<file path="src/rtl/ram_io_pkg.sv">
// Shared types for the load/store alignment stage and the core's decoder.
package ram_io_pkg;

   typedef enum logic [1:0] {
      WidthNone = 2'b00,
      WidthByte = 2'b01,
      WidthHalf = 2'b10,
      WidthWord = 2'b11
   } width_e;

   typedef enum logic [2:0] {
      StIdle,
      StLo,
      StGap,
      StHi,
      StDone
   } state_e;

   // Byte-enable pattern of an access before it is shifted into its lanes.
   function automatic logic [3:0] width_mask(input width_e w);
      logic [3:0] m;
      case (w)
         WidthByte: m = 4'b0001;
         WidthHalf: m = 4'b0011;
         WidthWord: m = 4'b1111;
         default:   m = 4'b0000;
      endcase
      return m;
   endfunction

endpackage

</file>
<file path="src/rtl/ram_io_byte_lane_align.sv">
// Byte-lane steering: store masks/data for both words, load shift and extend.
module byte_lane_align
   import ram_io_pkg::*;
(
   input  logic [1:0]  offset_i,
   input  logic [1:0]  width_i,
   input  logic        sign_extend_i,
   input  logic [31:0] store_data_i,
   input  logic [31:0] lo_word_i,
   input  logic [23:0] hi_word_i,
   output logic [3:0]  lo_mask_o,
   output logic [3:0]  hi_mask_o,
   output logic [31:0] lo_data_o,
   output logic [31:0] hi_data_o,
   output logic        split_o,
   output logic [31:0] load_data_o
);

   logic [7:0]  m8;
   logic [63:0] d64;
   logic [31:0] shifted;

   // Lane masks, lane-shifted store data and the assembled, extended load value.
   // The top byte of the hi word can never be reached by a 4-byte access, so it is not an input.
   always_comb begin
      m8  = {4'b0000, width_mask(width_e'(width_i))} << offset_i;
      d64 = {32'h0000_0000, store_data_i} << {offset_i, 3'b000};

      case (offset_i)
         2'd0:    shifted = lo_word_i;
         2'd1:    shifted = {hi_word_i[7:0],  lo_word_i[31:8]};
         2'd2:    shifted = {hi_word_i[15:0], lo_word_i[31:16]};
         default: shifted = {hi_word_i[23:0], lo_word_i[31:24]};
      endcase

      case (width_e'(width_i))
         WidthByte: load_data_o = {{24{sign_extend_i & shifted[7]}},  shifted[7:0]};
         WidthHalf: load_data_o = {{16{sign_extend_i & shifted[15]}}, shifted[15:0]};
         WidthWord: load_data_o = shifted;
         default:   load_data_o = '0;
      endcase
   end

   assign lo_mask_o = m8[3:0];
   assign hi_mask_o = m8[7:4];
   assign lo_data_o = d64[31:0];
   assign hi_data_o = d64[63:32];
   assign split_o   = (m8[7:4] != 4'b0000);

endmodule

</file>
<file path="src/rtl/ram_io.sv">
// Load/store alignment stage: turns unaligned core accesses into one or two
// word-aligned cache accesses with byte-enable masks.
module ram_io
   import ram_io_pkg::*;
#(
   parameter int AccessWidthBits = 2,
   parameter int SettleCycles    = 1
) (
   input  logic                       clk,
   input  logic                       rst_n,
   input  logic                       enable,
   input  logic [31:0]                address,
   input  logic [AccessWidthBits-1:0] width,
   input  logic                       write,
   input  logic                       sign_extend,
   input  logic [31:0]                data_in,
   output logic [31:0]                data_out,
   output logic                       data_out_ready,
   output logic                       busy,
   output logic                       cache_enable,
   output logic [31:0]                cache_address,
   output logic [31:0]                cache_data_in,
   output logic [3:0]                 cache_write_enable,
   input  logic [31:0]                cache_data_out,
   input  logic                       cache_data_out_ready,
   input  logic                       cache_busy
);

   localparam int CntW = (SettleCycles < 1) ? 1 : $clog2(SettleCycles + 1);

   state_e                     state_q;
   logic [31:0]                addr_q;
   logic [31:0]                data_q;
   logic [31:0]                lo_word_q;
   logic [AccessWidthBits-1:0] width_q;
   logic                       write_q;
   logic                       sext_q;
   logic [CntW-1:0]            cnt_q;

   logic [31:0] data_out_q;
   logic        ready_q;
   logic        cache_en_q;
   logic [31:0] cache_addr_q;
   logic [31:0] cache_din_q;
   logic [3:0]  cache_we_q;

   logic                       in_idle;
   logic                       req_valid;
   logic [31:0]                req_addr;
   logic [31:0]                req_data;
   logic [AccessWidthBits-1:0] req_width;
   logic                       req_sext;
   logic [31:0]                lo_in;
   logic [23:0]                hi_in;
   logic [3:0]                 lo_mask;
   logic [3:0]                 hi_mask;
   logic [31:0]                lo_data;
   logic [31:0]                hi_data;
   logic                       split;
   logic [31:0]                load_data;
   logic                       settled;
   logic                       access_ok;

   assign in_idle   = (state_q == StIdle);
   assign req_valid = enable && (width != '0);

   // In Idle the aligner sees the live request so the lo access can start on the next edge.
   always_comb begin
      req_addr  = in_idle ? address     : addr_q;
      req_data  = in_idle ? data_in     : data_q;
      req_width = in_idle ? width       : width_q;
      req_sext  = in_idle ? sign_extend : sext_q;
      lo_in     = (state_q == StLo) ? cache_data_out       : lo_word_q;
      hi_in     = (state_q == StHi) ? cache_data_out[23:0] : '0;
      settled   = (cnt_q == CntW'(SettleCycles));
      access_ok = write_q ? !cache_busy : cache_data_out_ready;
      busy      = (state_q == StLo) || (state_q == StGap) || (state_q == StHi)
                  || (in_idle && req_valid);
   end

   byte_lane_align u_align (
      .offset_i      (req_addr[1:0]),
      .width_i       (req_width),
      .sign_extend_i (req_sext),
      .store_data_i  (req_data),
      .lo_word_i     (lo_in),
      .hi_word_i     (hi_in),
      .lo_mask_o     (lo_mask),
      .hi_mask_o     (hi_mask),
      .lo_data_o     (lo_data),
      .hi_data_o     (hi_data),
      .split_o       (split),
      .load_data_o   (load_data)
   );

   // Access sequencer: Idle -> Lo -> (Gap -> Hi) -> Done, all cache-facing outputs registered.
   // cache_busy zeroes the settle counter so data after a fill is sampled afresh.
   always_ff @(posedge clk) begin
      if (!rst_n) begin
         state_q      <= StIdle;
         addr_q       <= '0;
         data_q       <= '0;
         lo_word_q    <= '0;
         width_q      <= '0;
         write_q      <= 1'b0;
         sext_q       <= 1'b0;
         cnt_q        <= '0;
         data_out_q   <= '0;
         ready_q      <= 1'b0;
         cache_en_q   <= 1'b0;
         cache_addr_q <= '0;
         cache_din_q  <= '0;
         cache_we_q   <= '0;
      end else begin
         ready_q <= 1'b0;
         unique case (state_q)
            StIdle: begin
               if (req_valid) begin
                  addr_q       <= address;
                  data_q       <= data_in;
                  width_q      <= width;
                  write_q      <= write;
                  sext_q       <= sign_extend;
                  cnt_q        <= '0;
                  cache_en_q   <= 1'b1;
                  cache_addr_q <= {address[31:2], 2'b00};
                  cache_din_q  <= lo_data;
                  cache_we_q   <= write ? lo_mask : 4'b0000;
                  state_q      <= StLo;
               end
            end
            StLo, StHi: begin
               if (cache_busy) begin
                  cnt_q <= '0;
               end else if (!settled) begin
                  cnt_q <= cnt_q + CntW'(1);
               end else if (access_ok) begin
                  cache_en_q <= 1'b0;
                  cache_we_q <= '0;
                  if (state_q == StLo) begin
                     lo_word_q <= cache_data_out;
                  end
                  if ((state_q == StLo) && split) begin
                     state_q <= StGap;
                  end else begin
                     state_q <= StDone;
                     ready_q <= 1'b1;
                     if (!write_q) begin
                        data_out_q <= load_data;
                     end
                  end
               end
            end
            StGap: begin
               cnt_q        <= '0;
               cache_en_q   <= 1'b1;
               cache_addr_q <= {addr_q[31:2], 2'b00} + 32'd4;
               cache_din_q  <= hi_data;
               cache_we_q   <= write_q ? hi_mask : 4'b0000;
               state_q      <= StHi;
            end
            StDone: begin
               state_q <= StIdle;
            end
            default: begin
               state_q <= StIdle;
            end
         endcase
      end
   end

   assign data_out           = data_out_q;
   assign data_out_ready     = ready_q;
   assign cache_enable       = cache_en_q;
   assign cache_address      = cache_addr_q;
   assign cache_data_in      = cache_din_q;
   assign cache_write_enable = cache_we_q;

endmodule

</file>
<file path="config.mk">
export PLATFORM = asap7
export DESIGN_NAME = ram_io
export DESIGN_NICKNAME = d
export VERILOG_FILES = /design/src/rtl/ram_io_pkg.sv /design/src/rtl/ram_io_byte_lane_align.sv /design/src/rtl/ram_io.sv
export SDC_FILE = /design/constraint.sdc
export NUM_CORES = 1
export LEC_CHECK = 0
export BUFFER_PORTS_ARGS = -buffer_cell BUFx2_ASAP7_75t_R
export CAP_MARGIN = 20
export CORE_MARGIN = 3
export CORE_UTILIZATION = 53
export CORNER = BC
export CTS_CLUSTER_DIAMETER = 30
export DETAILED_ROUTE_END_ITERATION = 16
export PLACE_DENSITY = 0.79
export SLEW_MARGIN = 20
export SYNTH_ARGS = -nofsm -noshare
export SYNTH_HDL_FRONTEND = slang
export SYNTH_SLANG_ARGS = --single-unit
export TNS_END_PERCENT = 20
</file>
<file path="constraint.sdc">
# times in ps, capacitances in fF
create_clock -name clk -period 255 [get_ports clk]
set_clock_uncertainty 10 [all_clocks]
set_input_delay 0 -clock clk [delete_from_list [all_inputs] [get_ports clk]]
set_output_delay 0 -clock clk [all_outputs]
set_load 2 [all_outputs]
</file>
== Yosys cells after proc, flatten, opt, wreduce, memory -nomap -nowiden ==
Index checks and enable logic that the tools add are counted.

* Reduce and logical (&&, ||, !) cells: 22
* Shift-type cells: 2
* Multiplexer cells: 37
* Equal/unequal tests: 12
* $add $sub $neg: 2
* Bitwise logic cells: 9

{| class="wikitable"
|+ Operators with widths
! cell !! number
|-
| case mux 32 bit (3 select lines) || 2
|-
| 2-to-1 mux 32 bit || 4
|-
| case mux 32 bit (2 select lines) || 2
|-
| << shifter 32 x 5 -> 64 bit || 1
|-
| adder 32 x 3 -> 32 bit (second input constant) || 1
|-
| 2-to-1 mux 24 bit || 1
|-
| 2-to-1 mux 4 bit || 6
|-
| case mux 4 bit (3 select lines) || 2
|-
| 2-to-1 mux 3 bit || 5
|-
| 2-to-1 mux 1 bit || 10
|-
| case mux 3 bit (3 select lines) || 1
|-
| AND reduction 4 bit || 2
|-
| << shifter 4 x 2 -> 8 bit || 1
|-
| NOT 1 bit || 7
|-
| == test 2 bit (second input constant) || 3
|-
| == test 3 x 2 -> 1 bit (second input constant) || 2
|-
| != test 2 bit (second input constant) || 3
|-
| case mux 1 bit (3 select lines) || 2
|-
| AND reduction 2 bit || 3
|-
| AND reduction 6 bit || 1
|-
| AND reduction 5 bit || 1
|-
| OR reduction 5 bit || 1
|-
| == test 2 x 1 -> 1 bit (second input constant) || 2
|-
| 2-to-1 mux 2 bit || 2
|-
| 13 further kinds || 19
|}

* Logic and storage cells: 98
* Output and inout port bits: 103
* Register bits after elaboration: 206
* Input port bits: 105

== Depth between registers and ports, before layout ==
Gate-level depths: netlist of run 1.

* Depth after elaboration: 12
* Gate-level depth with buffers: 11
* Depth with buffers taken out: 7

== Modules after synthesis ==
From an unflattened synthesis of run 1, not the netlist that was laid out.

* Cell total of the unflattened synthesis: 1,570
* Area, all modules: 184.889 um2

{| class="wikitable"
|+ By module, submodules not included
! module !! sequential area each (um2) !! area each (um2) !! instances !! cells each
|-
| ram_io || 59.486 || 149.518 || 1 || 1,193
|-
| byte_lane_align || 0.000 || 35.371 || 1 || 377
|}

== Least setup slack after synthesis of run 1 ==
OpenSTA, ideal clock, no wires.

* Path type: register to register
* From: register state_q[1]
* To: register data_out_q[21] (netlist: data_out[21])
* Buffers on the path: 2
* Required time: 232.0 ps
* Arrival: 252.7 ps
* Slack: -20.7 ps
* Clock period less this slack: 275.7 ps
* Setup time: 13.0 ps
* Stages on the path, launching flop included: 10
* Cells stage by stage: DFFHQNx1 > BUFx3 > AND5x1 > AOI21x1 > AO21x1 > OA211x2 > OA211x2 > AOI211x1 > BUFx6f > AOI221x1

* Cells in the longest elaborated chain, start to end: 9
* Elaborated cells on any way between the ends: 25
* Classes of those cells: eq/ne (7); shift (1); mux (8); bitwise (3); reduce/logical (6)

{| class="wikitable"
|+ Ends and longest elaborated chain
! what !! RTL line !! source
|-
| start: declaration || ram_io.sv:31 || <nowiki>state_e state_q;</nowiki>
|-
| start signal: assignment || ram_io.sv:100 || <nowiki>state_q <= StIdle;</nowiki>
|-
| start signal: assignment || ram_io.sv:129 || <nowiki>state_q <= StLo;</nowiki>
|-
| start signal: assignment || ram_io.sv:144 || <nowiki>state_q <= StGap;</nowiki>
|-
| zero test 3 bit || ram_io.sv:64 || <nowiki>assign in_idle = (state_q == StIdle);</nowiki>
|-
| 2-to-1 mux 2 bit || ram_io.sv:71 || <nowiki>req_width = in_idle ? width : width_q;</nowiki>
|-
| == test 2 bit / == test 2 x 1 -> 1 bit (equally long branches) || ram_io_pkg.sv:22, ram_io_byte_lane_align.sv:36 ||
|-
| case mux 4 bit (3 select lines) || ram_io_pkg.sv:22 || <nowiki>case (w)</nowiki>
|-
| << shifter 4 x 2 -> 8 bit || ram_io_byte_lane_align.sv:26 || <nowiki>m8 = {4'b0000, width_mask(width_e'(width_i))} << offset_i;</nowiki>
|-
| nonzero test 4 bit || ram_io_byte_lane_align.sv:48 || <nowiki>assign split_o = (m8[7:4] != 4'b0000);</nowiki>
|-
| logical AND 1 bit || ram_io.sv:143 || <nowiki>if ((state_q == StLo) && split) begin</nowiki>
|-
| NOT 1 bit (no source line) || -- ||
|-
| AND reduction 6 bit (no source line) || -- ||
|-
| end signal: assignment || ram_io.sv:149 || <nowiki>data_out_q <= load_data;</nowiki>
|-
| end: declaration || ram_io.sv:40 || <nowiki>logic [31:0] data_out_q;</nowiki>
|}

Several ways; a longest one is shown, not always the timed one.
A chain may end at the register's enable or synchronous reset.

== Worst setup path after layout of run 1 ==
* From: register state_q[1]
* To: register data_out_q[18] (netlist: data_out[18])

Same word-level chain as after synthesis.

==> results of run 1 <==
==> through the flow <==
| step | setup TNS (ps) | setup WS, ps | utilization (%) |
|---|---|---|---|
| after CTS | -51.71 | -4.629 | 72.86 |
| after detailed placement | -347.1 | -15.29 | 61.82 |
| after global routing | -361.2 | -16.75 | 77.55 |
| final | -204.0 | -12.41 | 77.55 |
| after floorplan | -248.9 | -15.25 | - |
| after global placement | -133.8 | -7.513 | 61.82 |
==> logic make-up after synthesis <==
| logic type | count (synthesis) | share of synthesized area [%] |
|---|---|---|
| xor gates and xnor gates | 14 | 1.269 |
| and+or+nand+nor | 360 | 18.61 |
| AOI/OAI and AO/OA | 549 | 36.78 |
| other | 1 | 0.02472 |
| adders and majority gates | 1 | 0.07416 |
| DFF | 204 | 33.62 |
| buffers and inverters | 284 | 9.616 |
==> cell usage after synthesis, types with 5 or more instances <==
library cell | number | area [sq um]
NOR2x1 | 48 | 4.199
AND4x1 | 16 | 1.633
OA222x2 | 7 | 1.225
OA211x2 | 197 | 22.98
AO221x1 | 48 | 6.998
AND3x1 | 37 | 3.237
OAI21x1 | 49 | 5.715
OR3x1 | 14 | 1.225
BUFx3 | 5 | 0.4374
OR5x1 | 20 | 2.333
AOI22x1 | 9 | 1.312
NAND2x1 | 133 | 11.63
OR4x1 | 15 | 1.531
OR2x2 | 31 | 2.712
XNOR2x2 | 7 | 1.123
AOI21x1 | 19 | 2.216
XOR2x2 | 7 | 1.123
INVx1 | 139 | 6.080
AND2x2 | 41 | 3.587
DFFHQNx1 | 204 | 59.49
AOI221x1 | 21 | 4.287
BUFx2 | 134 | 9.769
AO21x1 | 94 | 8.223
AO32x1 | 40 | 4.666
OA21x2 | 52 | 5.307
==> power by group through the flow <==
stage / sequential, uW / combinational, uW / clock [uW]
3_5_place_dp: 1600 / 2390 / 0
4_1_cts: 1560 / 2610 / 1040
5_1_grt: 1570 / 2880 / 1080
3_3_place_gp: 1600 / 2370 / 0
2_1_floorplan: 1600 / 1800 / 0
6_report: 1570 / 2810 / 1060
==> worst min-delay path by stage <==
stage	end	slack (ps)	start	cells after the start
2_1_floorplan	lo_word_q[0]	-5	cache_data_out[0]	2
3_3_place_gp	cnt_q	14	cache_busy	3
3_5_place_dp	addr_q[27]	14	address[27]	2
4_1_cts	data_out[28]	-49	cache_data_out[20]	4
5_1_grt	data_q[11]	-0.1	data_in[11]	7
6_report	data_q[21]	1	data_in[21]	7
==> layout by cell type, fill, tap and decap left out, types with 3 or more instances in the layout <==
cell type  synthesis  layout
AND2x4             0       6
OR5x1             20      19
OA21x2            52      52
INVx1            139     139
XOR2x2             7       7
BUFx4              0       3
XNOR2x2            7       7
NAND2x2            0       4
NAND2x1          133     129
BUFx4f             2      11
BUFx8              0      23
OR3x1             14      11
AND2x2            41      35
BUFx2            134     771
AO21x1            94      93
AOI221x1          21      21
AND4x1            16      16
OR3x2              0       3
BUFx6f             3      46
OA211x2          197     197
INVx3              0       3
AOI22x1            9       9
OR4x1             15      15
OA222x2            7       7
AND3x1            37      34
OAI21x1           49      49
AOI211x1           4       4
DFFHQNx1         204     203
AO32x1            40      40
BUFx3              5     119
OR2x2             31      29
AOI21x1           19      19
AO221x1           48      48
NOR2x1            48      48
==> area by class of cell <==
class	instances	area share [%]
Tap cell	132	1.531
Inverter	140	2.447
Clock inverter	3	0.1044
Clock buffer	42	2.377
Timing Repair Buffer	935	29.43
Tie cell	2	0.03478
Sequential cell	204	23.66
Multi-Input combinational cell	924	40.42
==> critical path, delay by kind of cell, from the launching register on <==
| kind | cells | cell delay [ps] |
|---|---|---|
| buffers and inverters | 4 | 69 |
| AND/OR/NAND/NOR | 1 | 23 |
| AO/OA/AOI/OAI | 6 | 116 |
| flip-flops | 1 | 41 |
==> repair_timing <==
item,in CTS,in global routing
setup buffers,18,3
gates resized for setup,36,18
hold buffers,366,192
setup endpoints to repair,50,67
cloned,1,1
pin swaps,15,16
endpoints found under the hold margin,203,107
==> layer usage <==
metal | track usage [%] | vias up
M3 | 22.34 | 2097
M6 | 0 | 0
M1 | - | 6798
M7 | 0 | -
M2 | 24.37 | 9780
M4 | 4.649 | 279
M5 | 3.390 | 8
==> flip-flops by register name, summed over array words and instances (netlist names) <==
signal,count
addr_q,32
cache_address,30
cache_data_in,32
cache_enable,1
cache_write_enable,4
cnt_q,1
data_out,32
data_out_ready,1
data_q,32
lo_word_q,32
sext_q,1
state_q,3
width_q,2
write_q,1
==> qor.csv, run 1 <==
metric,value,unit
reg2reg start,state_q[1],
core box area,324.3,sq um
Tightest Pin Transition,179.6,ps
Vias/cell,7.961,
share of cells above drive strength 1,59.82,%
M3 routed WL,3061,um
register area share after synthesis,33.62,%
I/O Pins,208,
fin area,251.5,sq um
CP cell instances,BUFx3 > BUFx6f > BUFx6f > AND5x2 > AOI21x1 > AO21x1 > OA211x2 > OA211x2 > AOI211x1 > BUFx3 > AOI221x1,
Die Width,24.27,um
Pleak,0.1622,uW
flop2flop setup slack,-12,ps
clock root buffer,BUFx4,
synthesized cell area,176.9,sq um
Seq cells post-synth,204,
routed length per instance,2.674,um
Worst slew margin,43.87,%
Non-Filler Instances,2382,
Final Critical Period,267.4,ps
fraction of the cycle the final worst path needs,104.9,%
highest metal used,M6,
Slew Limit Fails,0,
yosys warns,1,
drt drc,0,
max_cap viols,0,
worst-skew pair later-pin latency,76,ps
Psw,1972,uW
Pwr Total,5435,uW
Unique masters post-synth,41,
DP Area,200.5,sq um
GP Congestion,0.6110,
ys flop type,DFFHQNx1,
Routed WL,6369,um
ANT cells,0,
Nets,2337,
largest net degree at the start of global routing,106,
required time worst endpoint,315,ps
TritonCTS clock tree,built,
GRT overflow,0,
final hold violations,0,
ys async rst share,0,%
Iteration-0 DRC Markers,618,
drt pass-1 iters,4,
Longest Clk Path Bufs,3,
reg2reg end,data_out[18],
Routed Antenna Nets,0,
Fmax,3740,MHz
Setup crit start kind,register,
crit path max fanout,8,
Critical path origin,state_q[1],
hold_ws,1.253,ps
"Setup violations, final",35,
area of the multi-input gates,101.7,sq um
Switching Fraction,36.27,%
M4 Wirelength,1114,um
post-synthesis cell count,1413,
Reg power frac,28.8,%
Placed Cells,1758,
first-pass GRT wire length,8625,um
Worst Reg-to-Reg Cells,11,
Comb pwr share,51.7,%
setup ws final,-12.41,ps
DRT M2 WL,1883,um
run status,"complete, but fails checks",
CP Capture Type,register,
Starting Density,54.56,%
Worst setup endpoint,data_out[18],
clock slew at reported path FFs,13,ps
vias,18960,
H-Tree Depth,1,
Detail Placement HPWL,3952,um
crit path DAT,327,ps
violated checks,setup timing,
PD cells,21610,nW/um^2
register area,59.50,sq um
clk sinks,204,
vias in the first global route,15470,
CTS buffer count,25,
GRT Total Usage,11.27,%
critical path type,register to register,
Mapped Avg Cell Area,0.1252,sq um
Layout area overhead,42.13,%
highest-delay cell along the critical path,DFFHQNx1,
peak supply drop,6796,uV
die area,589.1,sq um
port bufs,205,
die height,24.27,um
Pint,3464,uW
crit-path max cell delay,41,ps
worst hold path type,input port to register,
Clock Power Share,19.4,%
row cnt,66,
fill count,1261,
unrepaired setup endpoints after global routing,true,
Note: power is estimated with default switching activity, not from simulation.
==> run 2: changes to the inputs <==
- CORE_ASPECT_RATIO: default -> 1.25
==> run 2 against run 1 <==
- the flow still finishes with violations (setup timing)
- count of clock-buffer cells in the layout fell by 4
- global-route usage fell by 0.38 points
- flip-flop and latch count did not move
- via count fell by 2.4%
- critical path depth fell by 1
- combinational power barely moved
- worst hold slack improved by 0.59 ps
- critical path type unchanged
- largest power group unchanged
==> qor.csv, run 2 (synthesized netlist as in run 1, its figures left out) <==
metric,value,unit
Iteration-0 DRC Markers,503,
fraction of the cycle the final worst path needs,104.6,%
clock slew at reported path FFs,13,ps
crit path DAT,322,ps
Layout area overhead,42.50,%
critical path type,register to register,
M4 Wirelength,976,um
GP Congestion,0.6073,
max_cap viols,0,
hold_ws,1.846,ps
TritonCTS clock tree,built,
port bufs,205,
clock root buffer,BUFx4,
worst-skew pair later-pin latency,72,ps
vias in the first global route,15400,
highest metal used,M7,
die area,590.5,sq um
core box area,325.8,sq um
Detail Placement HPWL,3837,um
vias,18500,
final setup TNS,-255.2,ps
crit path max fanout,8,
CTS buffer count,23,
reg2reg start,state_q[2],
register area,59.50,sq um
first-pass GRT wire length,8484,um
largest net degree at the start of global routing,78,
I/O Pins,208,
"most common cell after layout, fill and taps aside",BUFx2,
Starting Density,54.30,%
share of cells above drive strength 1,59.72,%
Longest Clk Path Bufs,3,
most frequent cells in the layout,"BUFx2, DFFHQNx1, OA211x2",
worst hold path type,input port to register,
Routed Antenna Nets,0,
CP Capture Type,register,
unrepaired setup endpoints after global routing,true,
GRT overflow,0,
die height,26.43,um
Vias/cell,7.702,
"Setup violations, final",49,
final hold violations,0,
violated checks,setup timing,
ANT cells,0,
Die Width,22.34,um
Hold Path Origin,cache_data_out[0],
area of the multi-input gates,101.4,sq um
M3 routed WL,3011,um
row cnt,74,
fill count,1350,
Slew Limit Fails,0,
drt drc,0,
setup ws final,-11.64,ps
peak supply drop,12700,uV
Critical path origin,state_q[2],
H-Tree Depth,1,
PD cells,21230,nW/um^2
drt pass-1 iters,4,
Setup crit start kind,register,
Routed WL,6126,um
Nets,2346,
clk sinks,204,
"worst slack, placed",-15.51,ps
Pleak,0.1634,uW
routed length per instance,2.550,um
Tightest Pin Transition,126.6,ps
GRT Total Usage,10.89,%
DRT M2 WL,1889,um
Fmax,3750,MHz
Final Critical Period,266.6,ps
run status,"complete, but fails checks",
Worst slew margin,60.42,%
required time worst endpoint,310,ps
-- run 2: cell count changes in the layout (fill, tap and decap cells not counted), moves of 2 or more --
cell    before  now
BUFx6f      46   53
BUFx4f      11   13
OR3x2        3    1
BUFx8       23   20
INVx3        3    1
BUFx2      771  763
OR3x1       11   13
BUFx3      119  129
-- run 2: power by group --
group,leakage [uW],switching [uW],internal (uW)
Sequential,0.0333,96.0,1470
Combinational,0.126,1380,1430
Clock,0.00460,442,529
Total,0.163,1920,3440
-- run 2: final timing paths --
| kind | to | slack [ps] | cells after the start |
|---|---|---|---|
| setup / recovery | data_out[29] | -12 | 10 |
| hold / removal | lo_word_q[0] | 2 | 8 |
| setup reg to reg | data_out[29] | -12 | 10 |
| hold reg to reg | lo_word_q[7] | 31 | 1 |
-- run 2: worst max-delay path, stage by stage (launching register included) --
cell	delay, ps
DFFHQNx2	44
BUFx6f	18
NAND3x2	21
BUFx6f	20
AOI21x1	10
AO21x1	19
OA211x2	26
OA211x2	27
AOI211x1	20
BUFx3	26
AOI221x1	14
-- run 2: through the flow --
step	instance area [sq um]	instances	util, %	total power (uW)
global placement	202.7	1788	62.22	3997
finish	252.1	2402	77.39	5353
floorplan	177.3	1414	-	3405
CTS	238.0	2214	73.03	5179
detailed placement	202.7	1788	62.22	4018
global route	252.1	2402	77.39	5472
-- run 2: per-layer routing --
| metal | GRT usage [%] | up-vias |
|---|---|---|
| M3 | 22.27 | 1832 |
| M6 | 0 | 2 |
| M4 | 4.034 | 247 |
| M7 | 0 | - |
| M1 | - | 6811 |
| M2 | 23.65 | 9606 |
| M5 | 2.692 | 3 |
-- run 2: cell type report --
class	count	area share (%)
Multi-Input combinational cell	924	40.23
Timing Repair Buffer	946	29.78
Sequential cell	204	23.60
Inverter	140	2.446
Clock buffer	38	2.192
Tap cell	148	1.712
Tie cell	2	0.03469
-- run 2: repair_timing --
item,4_1_cts,5_1_grt
hold buffers,370,183
endpoints found under the setup margin,56,75
setup buffers,17,6
resized for setup,29,14
pin swaps,17,22
hold endpoints to repair,201,107
gates cloned,2,0
==> run 3: changes to the inputs <==
- PLACE_DENSITY: 0.79 -> 0.77
- SLEW_MARGIN: 20 -> default
==> run 3 against run 2 <==
- the run still ends with setup timing unresolved
- largest cell class unchanged
- combinational power is 2% lower
- sequential share of layout area is 0.059 points lower
- via count is 0.50% lower
- sequential power hardly changed
- global-route usage hardly changed
- routed wire length is 0.73% lower
- critical path type unchanged
- maximum frequency is 0.36% lower
- total power is 0.17% lower
- worst setup slack worse by 0.96 ps
- register-to-register slack hardly changed
- first-iteration DRC count is 5.4% lower
==> qor.csv, run 3 (synthesized netlist as in run 1, its figures left out) <==
metric,value,unit
run status,"complete, but fails checks",
violated checks,setup timing,
Starting Density,54.30,%
setup ws final,-12.60,ps
Reg power frac,29.3,%
row cnt,74,
Pleak,0.1640,uW
largest net degree at the start of global routing,97,
Die Width,22.34,um
GRT Total Usage,10.86,%
CP Capture Type,register,
Final Critical Period,267.6,ps
TritonCTS clock tree,built,
M3 routed WL,2993,um
drt drc,0,
fraction of the cycle the final worst path needs,104.9,%
DP Area,202.5,sq um
Worst slew margin,62.27,%
H-Tree Depth,1,
Psw,1905,uW
Layout area overhead,42.93,%
PD cells,21130,nW/um^2
vias,18410,
Tightest Pin Transition,120.7,ps
Fmax,3737,MHz
reg2reg start,state_q[0],
critical path type,register to register,
die height,26.43,um
flop2flop setup slack,-13,ps
crit path DAT,315,ps
worst hold path type,input port to register,
CTS buffer count,24,
Worst Hold Depth,8,
"most common cell after layout, fill and taps aside",BUFx2,
Nets,2350,
Clock Power Share,19.3,%
Comb pwr share,51.4,%
I/O Pins,208,
fin area,252.9,sq um
Setup crit start kind,register,
M4 Wirelength,938,um
clock slew at reported path FFs,13,ps
Routed Antenna Nets,0,
core box area,325.8,sq um
Switching Fraction,35.65,%
Hold Path Origin,cache_data_out[21],
clock root buffer,BUFx4,
drt pass-1 iters,5,
DRT M2 WL,1941,um
Slew Limit Fails,0,
Detail Placement HPWL,3858,um
first-pass GRT wire length,8462,um
Vias/cell,7.641,
most frequent cells in the layout,"BUFx2, DFFHQNx1, OA211x2",
GP Congestion,0.5898,
"worst slack, placed",-13.36,ps
Worst Reg-to-Reg Cells,10,
vias in the first global route,15240,
final hold violations,0,
Iteration-0 DRC Markers,476,
Longest Clk Path Bufs,3,
share of cells above drive strength 1,60.11,%
required time worst endpoint,303,ps
"Setup violations, final",36,
max_cap viols,0,
GRT overflow,0,
peak supply drop,11390,uV
hold path endpoint,data_out[29],
worst-skew pair later-pin latency,74,ps
routed length per instance,2.524,um
port bufs,205,
"Core Util, Final",77.62,%
reg2reg end,data_out[26],
unrepaired setup endpoints after global routing,true,
crit path max fanout,16,
ANT cells,0,
die area,590.5,sq um
Pint,3439,uW
Routed WL,6081,um
clk sinks,204,
-- run 3: changes by cell type in the layout (fill, tap and decap cells not counted), sizes merged --
cell,before,now
BUF,984,991
-- run 3: worst max-delay path: stages, from the launching register on --
cell and delay, ps:
DFFHQNx2 46, BUFx6f 17, NAND3x2 21, OR2x6 25, BUFx6f 14, AO221x1 18
OA21x2 17, AO21x2 19, AOI211x1 18, BUFx6f 23, AOI221x1 17
-- run 3: how the worst max path moves through the flow --
stage,startpoint,to,depth (start not counted)
after floorplan,state_q[2],data_out[21],10
after global placement,state_q[1],data_out[19],8
after detailed placement,state_q[1],data_out[8],8
after CTS,state_q[0],busy,8
after global routing,state_q[0],data_out[26],10
final,state_q[0],data_out[26],10
-- run 3: metrics by stage --
stage,power [uW],std cells,hold slack (ps),TNS (ps)
finish,5344,2409,2.005,-242.2
global route,5462,2409,0.9886,-461.6
CTS,5178,2210,-47.53,-107.4
detailed placement,3995,1788,12.60,-317.8
global placement,3977,1788,11.91,-169.3
floorplan,3405,1414,-4.848,-248.9
-- run 3: metal layers --
metal	vias up	track usage, %	part of all wire (%)
M4	193	4.092	15
M2	9666	24.00	32
M6	0	0	0.033
M7	-	0	0
M5	2	2.460	3.4
M1	6822	-	-
M3	1725	22.00	49
-- run 3: area by class of cell --
type	instances	area, sq um
tie	2	0.08748
multi-input combinational	924	101.7
tap	148	4.316
inverter	140	6.182
timing repair buffer	949	75.06
sequential	204	59.53
fill	1343	72.93
clock buffer	42	6.051
-- run 3: repair_timing --
item / 4_1_cts / 5_1_grt
gates resized for setup: 27 / 19
pin swaps: 7 / 12
setup buffers: 11 / 3
hold buffers: 369 / 196
endpoints found under the setup margin: 39 / 78
endpoints found under the hold margin: 204 / 85
-- run 3: power by group through the flow --
stage | combinational [uW] | clock [uW] | sequential [uW]
after floorplan | 1800 | 0 | 1600
after global placement | 2380 | 0 | 1600
after detailed placement | 2390 | 0 | 1600
after CTS | 2590 | 1020 | 1560
after global routing | 2820 | 1070 | 1570
final | 2750 | 1030 | 1570
